File: src/rtl/sweep_counter.sv
`default_nettype none
// ============================================================================
//  Module      : sweep_counter
//  Description : Single-axis servo sweep counter for tracker calibration.
//                On EN it drives the forward move enable for CNT_MAX+1 cycles
//                or until PWM_LIMIT_HI. With BIDIR=1 it then drives the reverse
//                enable in the same way, up to PWM_LIMIT_LO. A completed sweep
//                gives a one-cycle DONE pulse and then holds until EN drops.
//                Dropping EN mid-sweep aborts without DONE.
//  Ports       : CLK          - system clock, rising edge
//                RST_N        - synchronous reset, active-low
//                EN           - sweep enable (level)
//                PWM_LIMIT_HI - servo at forward limit
//                PWM_LIMIT_LO - servo at reverse limit
//                CNT_FWD      - forward move enable (registered)
//                CNT_REV      - reverse move enable (registered)
//                BUSY         - CNT_FWD | CNT_REV (registered)
//                DONE         - one-cycle completion pulse (registered)
//                COUNT        - current leg count (registered)
//                LIMIT_HIT    - leg ended on a PWM limit (SWEEP_LIMIT_FLAG_EN)
//  Options     : `define SWEEP_LIMIT_FLAG_EN adds the LIMIT_HIT output
//  Revision    : 1.0 - initial release
// ============================================================================
module sweep_counter #(
  parameter int CNT_W   = 9,
  parameter int CNT_MAX = 511,
  parameter int BIDIR   = 0
) (
  input  logic             CLK,
  input  logic             RST_N,
  input  logic             EN,
  input  logic             PWM_LIMIT_HI,
  input  logic             PWM_LIMIT_LO,
  output logic             CNT_FWD,
  output logic             CNT_REV,
  output logic             BUSY,
  output logic             DONE,
`ifdef SWEEP_LIMIT_FLAG_EN
  output logic             LIMIT_HIT,
`endif
  output logic [CNT_W-1:0] COUNT
);

  localparam logic [1:0] c_state_idle = 2'd0;
  localparam logic [1:0] c_state_fwd  = 2'd1;
  localparam logic [1:0] c_state_rev  = 2'd2;
  localparam logic [1:0] c_state_hold = 2'd3;

  localparam logic [CNT_W-1:0] c_cnt_max = CNT_MAX[CNT_W-1:0];
  localparam logic [CNT_W-1:0] c_cnt_one = {{(CNT_W-1){1'b0}}, 1'b1};
  localparam logic [CNT_W-1:0] c_cnt_zero = '0;

  logic [1:0]       state_q, state_d;
  logic [CNT_W-1:0] count_q, count_d;
  logic             fwd_q, fwd_d;
  logic             rev_q, rev_d;
  logic             busy_q, busy_d;
  logic             done_q, done_d;
  logic             limit_q, limit_d;

  logic at_max;
  logic leg_limit;

  assign at_max = (count_q == c_cnt_max);
  // Each leg listens only to the limit in its own direction.
  assign leg_limit = (state_q == c_state_fwd) ? PWM_LIMIT_HI : PWM_LIMIT_LO;

  always_comb begin
    state_d = state_q;
    count_d = count_q;
    done_d  = 1'b0;
    limit_d = limit_q;

    case (state_q)
      c_state_idle: begin
        count_d = c_cnt_zero;
        if (EN) begin
          state_d = c_state_fwd;
          limit_d = 1'b0;
        end
      end

      c_state_fwd, c_state_rev: begin
        if (!EN) begin
          // Abort takes priority over any terminal condition.
          state_d = c_state_idle;
          count_d = c_cnt_zero;
        end else if (at_max || leg_limit) begin
          limit_d = limit_q | leg_limit;
          if ((state_q == c_state_fwd) && (BIDIR != 0)) begin
            state_d = c_state_rev;
            count_d = c_cnt_zero;
          end else begin
            // COUNT stays at its terminal value while holding.
            state_d = c_state_hold;
            done_d  = 1'b1;
          end
        end else begin
          count_d = count_q + c_cnt_one;
        end
      end

      default: begin // hold
        if (!EN) begin
          state_d = c_state_idle;
          count_d = c_cnt_zero;
        end
      end
    endcase

    fwd_d  = (state_d == c_state_fwd);
    rev_d  = (state_d == c_state_rev);
    busy_d = fwd_d | rev_d;
  end

  always_ff @(posedge CLK) begin
    if (!RST_N) begin
      state_q <= c_state_idle;
      count_q <= c_cnt_zero;
      fwd_q   <= 1'b0;
      rev_q   <= 1'b0;
      busy_q  <= 1'b0;
      done_q  <= 1'b0;
      limit_q <= 1'b0;
    end else begin
      state_q <= state_d;
      count_q <= count_d;
      fwd_q   <= fwd_d;
      rev_q   <= rev_d;
      busy_q  <= busy_d;
      done_q  <= done_d;
      limit_q <= limit_d;
    end
  end

  assign CNT_FWD = fwd_q;
  assign CNT_REV = rev_q;
  assign BUSY    = busy_q;
  assign DONE    = done_q;
  assign COUNT   = count_q;

`ifdef SWEEP_LIMIT_FLAG_EN
  assign LIMIT_HIT = limit_q;
`else
  // Flag is tracked but not exported in this build.
  logic unused_limit;
  assign unused_limit = limit_q;
`endif

endmodule
`default_nettype wire

File: config.mk
export PLATFORM = ihp-sg13g2
export DESIGN_NAME = sweep_counter
export DESIGN_NICKNAME = d
export VERILOG_FILES = /design/src/rtl/sweep_counter.sv
export SDC_FILE = /design/constraint.sdc
export NUM_CORES = 1
export LEC_CHECK = 0
export BUFFER_PORTS_ARGS = -buffer_cell sg13g2_buf_2
export CAP_MARGIN = 10
export CORE_AREA = 18 18 81 84
export DETAILED_ROUTE_END_ITERATION = 7
export DIE_AREA = 0 0 99 102
export PLACE_DENSITY = 0.65
export SETUP_SLACK_MARGIN = 0.05
export SYNTH_ARGS = -nofsm -noshare
export SYNTH_HDL_FRONTEND = slang
export SYNTH_SLANG_ARGS = --single-unit
export TNS_END_PERCENT = 20
File: constraint.sdc
create_clock -name CLK -period 2.65 [get_ports CLK]
set_clock_uncertainty 0.05 [all_clocks]
set_input_delay 0.1325 -clock CLK [delete_from_list [all_inputs] [get_ports CLK]]
set_output_delay 0.1325 -clock CLK [all_outputs]
set_load 0.005 [all_outputs]
* Word-level counts from Yosys, hierarchy flattened *
Cells that the tools add are included.

word-level totals
  output and inout bits = 13
  input bits = 5
  register bits = 15
  word-level logic and storage cells = 31

cells by class
  reductions and logical operators = 5
  multiplexer cells = 11
  bitwise logic cells = 1
  $add $sub $neg = 1
  equal/unequal tests = 7

operators by type and width
  kind                                                  count
  2-to-1 mux 9 bit                                      3
  case mux 9 bit (2 select lines)                       1
  adder 9 x 1 -> 9 bit (second input constant)          1
  equality test 9 bit (second input constant)           1
  2-to-1 mux 2 bit                                      4
  equality test 2 x 1 -> 1 bit (second input constant)  2
  equality test 2 bit (second input constant)           2
  case mux 2 bit (2 select lines)                       1
  != test 3 x 1 -> 1 bit (second input constant)        1
  != test 3 bit (second input constant)                 1
  AND reduction 3 bit                                   1
  logical NOT 2 bit                                     1
  2-to-1 mux 1 bit                                      2
  AND reduction 2 bit                                   1
  OR reduction 2 bit                                    1
  logical OR 1 bit                                      1
  bitwise OR 1 bit                                      1

* Depth between registers and ports, before layout *
Gate-level depths: netlist (run 1).

  depth in word-level cells = 8
  mapped depth = 6
  gate-level depth less buffers = 5

* Worst setup path before layout (run 1) *
Ideal clock, no wire load.

  path kind = reg2reg
  start point = register count_q[1] (netlist: COUNT[1])
  end point = register count_q[4] (netlist: COUNT[4])
  required time = 2.478 ns
  period minus slack after synthesis = 1.062 ns
  slack = 1.588 ns
  path buffers = 0
  arrival = 0.890 ns
  setup time = 0.122 ns
  stages on the path, launching flop included = 6
  cells stage by stage = dfrbpq_1 nand4_1 nor3_2 nor3_2 nand3_1 mux2_1

on the way
  cells in the longest elaborated chain, start to end = 4

ends and longest elaborated chain
  item                                                                    RTL line  RTL
  from (decl)                                                             54        logic [CNT_W-1:0] count_q, count_d;
  from (signal assigned)                                                  119       count_q <= c_cnt_zero;
  from (signal assigned)                                                  127       count_q <= count_d;
  adder 9 x 1 -> 9 bit or equality test 9 bit (tied branches)             99, 64
  2-to-1 mux 9 bit or logical OR 1 bit (tied branches)                    88        end else if (at_max || leg_limit) begin
  2-to-1 mux 9 bit or != test 3 bit (tied branches)                       n/a
  case mux 9 bit (2 select lines) or AND reduction 2 bit (tied branches)  n/a

Several ways; a longest one is shown, not always the timed one. The select of a mux whose other input is x is not followed.
A chain may end at the register's enable or synchronous reset.

* Worst setup path in the final report (run 1) *
  start point = register state_q[1]
  end point = register count_q[7] (netlist: COUNT[7])

on the way
  cells in the longest elaborated chain, start to end = 5

ends and longest elaborated chain
  item                                  RTL line  RTL
  from (decl)                           53        logic [1:0] state_q, state_d;
  from (signal assigned)                118       state_q <= c_state_idle;
  from (signal assigned)                126       state_q <= state_d;
  equality test 2 x 1 -> 1 bit          66, 74
  2-to-1 mux 1 bit                      66        assign leg_limit = (state_q == c_state_fwd) ? PWM_LIMIT_HI : PWM_LIMIT_LO;
  logical OR 1 bit                      88
  != test 3 bit (no source line)        n/a
  AND reduction 2 bit (no source line)  n/a

Several ways; a longest one is shown, not always the timed one.

==> qor.yml, run 1 <==
timing.rr.start: "state_q[1]"
ir_worst_vdd_uv: 1150
criticalPathCategory: "flop to flop"
drt-pass1-iter-count: 4
worstPathMaxFanout: 8
synth_top_cells_by_count: "15 x dfrbpq_1, 10 x a21oi_1, 9 x nor2_1"
antenna_cells: 0
dr_wl_metal4_um: 29
required_ps: 2670
cts_tree: "done"
port_buffers: 17
p_leak_nw: 136
yosysTopAreaCellShare: 0.464
htreeDepth: 2
grt_antenna_before_repair: 0
cts.sinks: 15
grt_pass1_wl_um: 4810
place_hpwl_um: 2260
final-hold-violation-count: 0
drt_iter0_markers: 56
wl_metal2_um: 1630
ys.flop_type: "dfrbpq_1"
clock_latency_ps: 190
cts_buffer_depth: 2
synth_cell_types: 25
worst_pin_slew_ps: 284
taps: 0
syn2layout_area_growth_pct: 17.7
grt-ovfl-total: 0
design.portCount: 18
whs_endpoint: "COUNT[5]"
grt_pass1_vias: 799
synth.most_common_cell: "dfrbpq_1"
final_cells: 137
drt-total-wl_um: 2890
holdPathStages: 3
ys_seq_elements: 15
initial_utilization: 0.395
setup_violations: 0
yosysSeqAreaShare: 0.464
multi_input_area_um2: 751
nNetsFinal: 143
synth.area.top_cells: "dfrbpq_1 46%, a21oi_1 5.7%, mux2_1 4.6%, nor2_1 4.1%, nand3_1 3.4%"
avgSynthCellArea_um2: 16.0
r2r_end: "COUNT[7]"
root_buffer: "buf_2"
cts_resized: 0
coreArea_mm2: 0.00401
fillers: 267
dr_wl_metal3_um: 1230
power.total_w: 0.000428
cap_violations: 0
rows: 17
r2r_cells: 5
chipHeight_um: 102
regToRegSetupSlack_ps: 1340
dpl.cell_count: 131
synthCells: 99
min_period_ps: 1310
grt_start_max_net_pins: 9
post_drt_wl_per_cell_um: 21.1
timing.final.crit_share: 0.495
drc: 0
cts-buffers-inserted: 5
hold_buffers: 0
synth_top_area_cell: "dfrbpq_1"
critPathCaptureType: "flop"
post-cts-setup-buffer-count: 0
crit_arrival_ps: 1330
startpoint_type: "flop"
powerDensity_mw_per_mm2: 230
drv_slew: 0
status: "finished clean"
die_w_um: 99
vias: 774
syn_area_mm2: 0.00158
max_freq_mhz: 763
clk_pin_slew_worst_paths_ps: 60
max-slew-margin-rel: 0.887
tns_ps: 0
hold_path_startpoint: "RST_N"
yosys_warnings: 1
seq_area_um2: 735
vias_per_cell: 5.65
drive_gt1_frac: 0.182
place_congestion: 0.490
final_antenna_net_count: 0
rsz0062_at_grt: "no"
hold_path.class: "input port to flop"
drv_fanout: 0
die_area_mm2: 0.0101
grt_usage: 0.0451
## per-layer routing
layer,vias to the layer above,global-route usage,part of all wire
Metal5,-,0,0
Metal4,0,0,0.010
Metal3,8,0.0706,0.43
Metal2,348,0.114,0.56
Metal1,418,-,-
## final cells by class
type | instances | share of cell area
Multi-Input combinational cell | 74 | 0.404
Tie cell | 15 | 0.0585
Inverter | 6 | 0.0175
Sequential cell | 15 | 0.395
Clock buffer | 5 | 0.0244
Timing Repair Buffer | 21 | 0.0984
Clock inverter | 1 | 0.00292
## worst max-delay path, stage by stage (launching register included)
cell	delay, ps
dfrbpq_1	220
buf_1	170
xor2_1	200
nand4_1	260
or4_1	210
a21oi_1	70
## sequential cells by signal (all words and copies together) (netlist names)
register and cells:
BUSY 1, CNT_FWD 1, CNT_REV 1, COUNT 9, DONE 1, state_q 2
## worst max path at each step
stage,startpoint,endpoint,cells after the start
final,state_q[1],COUNT[7],5
after global routing,state_q[1],COUNT[7],5
after CTS,state_q[1],COUNT[7],5
after detailed placement,state_q[1],COUNT[7],5
after global placement,state_q[1],COUNT[7],5
after floorplan,COUNT[1],COUNT[4],5
## cells by family after synthesis
group	Yosys count	share of synthesized area
xor+xnor	1	0.00917
other cells	1	0.00459
mux	4	0.0459
simple gates	51	0.313
buf+inv	9	0.0562
flops	15	0.464
compound gates	18	0.107
## cells in the final DEF (no fill, tap or decap), types with 5 or more instances in the layout
cell and instances:
a21oi_1 10, buf_2 22, dfrbpq_1 15, inv_1 7, nand2_1 6, nand3_1 6
nor2_1 9, nor3_1 5, o21ai_1 6, tiehi 15
## power by group
part / switching (W) / internal, W
clock network: 0.0000536 / 0.0000384
logic: 0.0000163 / 0.00000943
registers: 0.00000141 / 0.000309
total: 0.0000713 / 0.000357
## metrics by stage
stage	hold slack, ps	util	instance area, um^2	setup slack (ps)
6_report	81.2	0.464	1860	1340
5_1_grt	68.4	0.464	1860	1210
4_1_cts	75.3	0.464	1860	1370
3_5_place_dp	276	0.452	1810	1400
3_3_place_gp	264	0.452	1810	1380
2_1_floorplan	169	-	1680	1590
Power figures use the tool's default switching activity.
==> run 2, diff against run 1 <==
Settings changed: PLACE_DENSITY 0.65 to 0.67.
Clock period 2.65 ns to 1.1 ns, I/O delays scaled along.
==> qor.yml, run 2 (same netlist as run 1, synthesis figures left out) <==
vias: 896
syn2layout_area_growth_pct: 33.4
seq_area_um2: 740
post_drt_wl_per_cell_um: 19.6
worstPathMaxFanout: 5
p_int_w: 0.000872
drt_iter0_markers: 67
violations: "setup timing"
min_period_ps: 1100
rsz0062_at_grt: "yes"
multi_input_area_um2: 782
grt_pass1_vias: 845
placed_cell_area_mm2: 0.00191
critPathCaptureType: "flop"
swShare: 0.166
p_clk_frac: 0.207
seqPwrFrac: 0.718
place_congestion: 0.507
layout_setup_ws_ps: -4.83
drt-pass1-iter-count: 4
grt_antenna_before_repair: 0
cts.sinks: 15
place_hpwl_um: 2410
cap_violations: 0
crit_chain: "nand4_1 > nor3_2 > buf_1 > nand3b_1 > nor2b_2"
critPathMaxStageDelay_ps: 210
final_cell_area_mm2: 0.00211
power_frac_comb: 0.074
cts-buffers-inserted: 5
dpl_worst_slack_ps: 6.64
cpMaxStageDelayCell: "nor3_2"
criticalPathCategory: "flop to flop"
drv_fanout: 0
drive_gt1_frac: 0.238
die_w_um: 99
grt-ovfl-total: 0
crit_arrival_ps: 1110
holdWs_ps: 46.9
die_area_mm2: 0.0101
powerDensity_mw_per_mm2: 495
setup_violations: 1
startpoint_type: "flop"
worst_pin_slew_ps: 203
htreeDepth: 2
coreArea_mm2: 0.00401
clk_pin_slew_worst_paths_ps: 50
status: "complete, but fails checks"
layout_common_cells: "26 x buf_2, 26 x buf_1, 15 x tiehi"
hold_path.class: "input port to flop"
ir_worst_vdd_uv: 2430
cts_buffer_depth: 2
drt-total-wl_um: 3210
antenna_cells: 0
final-hold-violation-count: 0
initial_utilization: 0.395
max_freq_mhz: 905
final_antenna_net_count: 0
vias_per_cell: 5.46
grt_start_max_net_pins: 9
rows: 17
required_ps: 1110
taps: 0
largest_reg_flops: 9
nNetsFinal: 170
port_buffers: 17
design.portCount: 18
chipHeight_um: 102
root_buffer: "buf_2"
max-slew-margin-rel: 0.919
timing.final.crit_share: 1.00
p_leak_nw: 127
clock_latency_ps: 190
grt_pass1_wl_um: 4950
grt_usage: 0.0459
cts_tree: "done"
p_sw_w: 0.000173
fillers: 234
drv_slew: 0
drc: 0
run 2: cell types whose count changed in the layout (fill, tap and decap cells not counted), moves of 3 or more:
| cell | before | now |
|---|---|---|
| dfrbpq_2 | 0 | 3 |
| buf_2 | 22 | 26 |
| dfrbpq_1 | 15 | 12 |
| buf_1 | 4 | 26 |
run 2: final cells by class:
type / instances / share of cell area
multi-input cells: 74 / 0.371
inverters: 6 / 0.0155
repair buffers: 48 / 0.187
clock buffers: 5 / 0.0215
flip-flops and latches: 15 / 0.351
clock inverters: 1 / 0.00258
tie cells: 15 / 0.0516
run 2: critical path: cells and delay by family (launching register included):
kind	cells	cell delay (ps)
buffers and inverters	1	120
flip-flops	1	190
AND/OR/NAND/NOR	4	620
run 2: power by group through the flow:
stage | Combinational (W) | Sequential [W] | Clock (W)
finish | 0.0000775 | 0.000751 | 0.000217
global route | 0.0000867 | 0.000749 | 0.000252
CTS | 0.0000681 | 0.000750 | 0.000224
detailed placement | 0.0000625 | 0.000760 | 0
global placement | 0.0000614 | 0.000759 | 0
floorplan | 0.0000454 | 0.000758 | 0
run 2: path summary, 6_finish.rpt:
| kind | start | endpoint | slack, ps | cells after the start |
|---|---|---|---|---|
| hold / removal | EN | state_q[1] | 50 | 3 |
| setup reg to reg | COUNT[5] | state_q[0] | -5 | 5 |
| setup / recovery | COUNT[5] | state_q[0] | -5 | 5 |
| hold reg to reg | COUNT[7] | COUNT[7] | 310 | 2 |
run 2: what timing repair did:
item	CTS	global route
endpoints found under the setup margin	12	14
pin swaps	5	11
hold buffers	1	0
resized for setup	3	11
setup buffers	4	8
endpoints found under the hold margin	1	0
run 2: stage by stage:
stage	std cells	setup TNS [ps]	utilization	total power (W)
CTS	156	0	0.503	0.00104
global placement	145	0	0.477	0.000821
global route	164	-681	0.526	0.00109
detailed placement	145	0	0.477	0.000822
floorplan	113	0	-	0.000804
finish	164	-4.83	0.526	0.00104
run 2: routing by layer:
metal	part of all wire	global-route usage	vias to the layer above	routed length (um)
Metal1	-	-	471	-
Metal2	0.55	0.123	380	1770
Metal3	0.40	0.0661	43	1270
Metal4	0.052	0	2	168
Metal5	0.00062	0	-	2
==> run 3, diff against run 2 <==
Settings changed: CAP_MARGIN 10 to default, MAX_ROUTING_LAYER from default to Metal4.
==> qor.yml, run 3 (same netlist as run 1, synthesis figures left out) <==
status: "complete, but fails checks"
violations: "setup timing"
final_cells: 164
vias: 882
layout_common_cells: "26 x buf_2, 26 x buf_1, 15 x tiehi"
design.portCount: 18
grt_start_max_net_pins: 9
rsz0062_at_grt: "yes"
grt-ovfl-total: 0
seqPwrFrac: 0.719
startpoint_type: "flop"
die_area_mm2: 0.0101
initial_utilization: 0.395
drv_slew: 0
drt-pass1-iter-count: 4
root_buffer: "buf_2"
cpMaxStageDelayCell: "nor3_2"
drt-total-wl_um: 3200
setup_violations: 2
clock_latency_ps: 190
layout_setup_ws_ps: -24.8
p_int_w: 0.000872
crit_arrival_ps: 1130
final_cell_area_mm2: 0.00211
timing.final.crit_share: 1.02
final_util: 0.526
worstPathMaxFanout: 5
syn2layout_area_growth_pct: 33.4
vias_per_cell: 5.38
rows: 17
drv_fanout: 0
drc: 0
power_frac_comb: 0.074
swShare: 0.165
min_period_ps: 1120
port_buffers: 17
placed_cell_area_mm2: 0.00191
post_drt_wl_per_cell_um: 19.5
grt_pass1_vias: 849
antenna_cells: 0
ir_worst_vdd_uv: 2430
coreArea_mm2: 0.00401
max-slew-margin-rel: 0.920
worst_pin_slew_ps: 201
grt_pass1_wl_um: 4950
chipHeight_um: 102
fillers: 234
p_clk_frac: 0.207
drt_iter0_markers: 69
place_congestion: 0.630
dpl.cell_count: 145
hold_path.class: "input port to flop"
die_w_um: 99
grt_antenna_before_repair: 0
criticalPathCategory: "flop to flop"
cts_buffer_depth: 2
p_sw_w: 0.000173
critPathCaptureType: "flop"
cts.sinks: 15
htreeDepth: 2
clk_pin_slew_worst_paths_ps: 50
cts-buffers-inserted: 5
p_leak_nw: 127
max_freq_mhz: 889
required_ps: 1110
drive_gt1_frac: 0.238
grt_usage: 0.0638
final-hold-violation-count: 0
nNetsFinal: 170
largest_reg_flops: 9
place_hpwl_um: 2410
critPathMaxStageDelay_ps: 220
cap_violations: 0
cts_tree: "done"
powerDensity_mw_per_mm2: 495
crit_chain: "nand4_1 > nor3_2 > buf_1 > nand3b_1 > nor2b_2"
tns_ps: -28.2
taps: 0
final_antenna_net_count: 0
-- run 3: what timing repair did --
action,CTS,global route
hold buffers,1,0
pin swaps,5,11
resized for setup,3,11
setup buffers,4,8
setup endpoints to repair,12,14
gates cloned,0,0
endpoints found under the hold margin,1,0
-- run 3: cell type report --
cell class,instances,area [um^2],share of cell area
Timing Repair Buffer,48,396,0.187
Inverter,6,32.7,0.0155
Tie cell,15,109,0.0516
Clock buffer,5,45.4,0.0215
Clock inverter,1,5.44,0.00258
Multi-Input combinational cell,74,782,0.371
Sequential cell,15,740,0.351
-- run 3: stage by stage --
stage	hold WS [ps]	power, W	setup slack, ps
finish	44.8	0.00104	-24.8
global route	38.8	0.00109	-80.3
CTS	35.9	0.00104	10.6
detailed placement	195	0.000822	6.64
global placement	194	0.000821	31.5
floorplan	91.5	0.000804	57.3
-- run 3: worst paths after layout --
path	endpoint	cells after the start	slack, ps	start
worst max register to register	state_q[0]	5	-20	COUNT[5]
worst max-delay path	state_q[0]	5	-20	COUNT[5]
worst min register to register	COUNT[7]	2	300	COUNT[7]
worst min-delay path	state_q[1]	3	40	EN
-- run 3: power by group through the flow --
stage                     sequential, W  clock, W  combinational, W
final                          0.000751  0.000216         0.0000772
after global routing           0.000749  0.000253         0.0000867
after CTS                      0.000750  0.000224         0.0000681
after detailed placement       0.000760         0         0.0000625
after global placement         0.000759         0         0.0000614
after floorplan                0.000758         0         0.0000454
-- run 3: critical path: cells and delay by family (launching register included) --
kind	cells	cell delay, ps
flops	1	190
simple gates	4	630
buf+inv	1	130
-- run 3: layer usage --
layer | routed length (um) | global-route usage
Metal2 | 1790 | 0.129
Metal3 | 1260 | 0.0628
Metal4 | 146 | 0
Metal5 | 0 | -
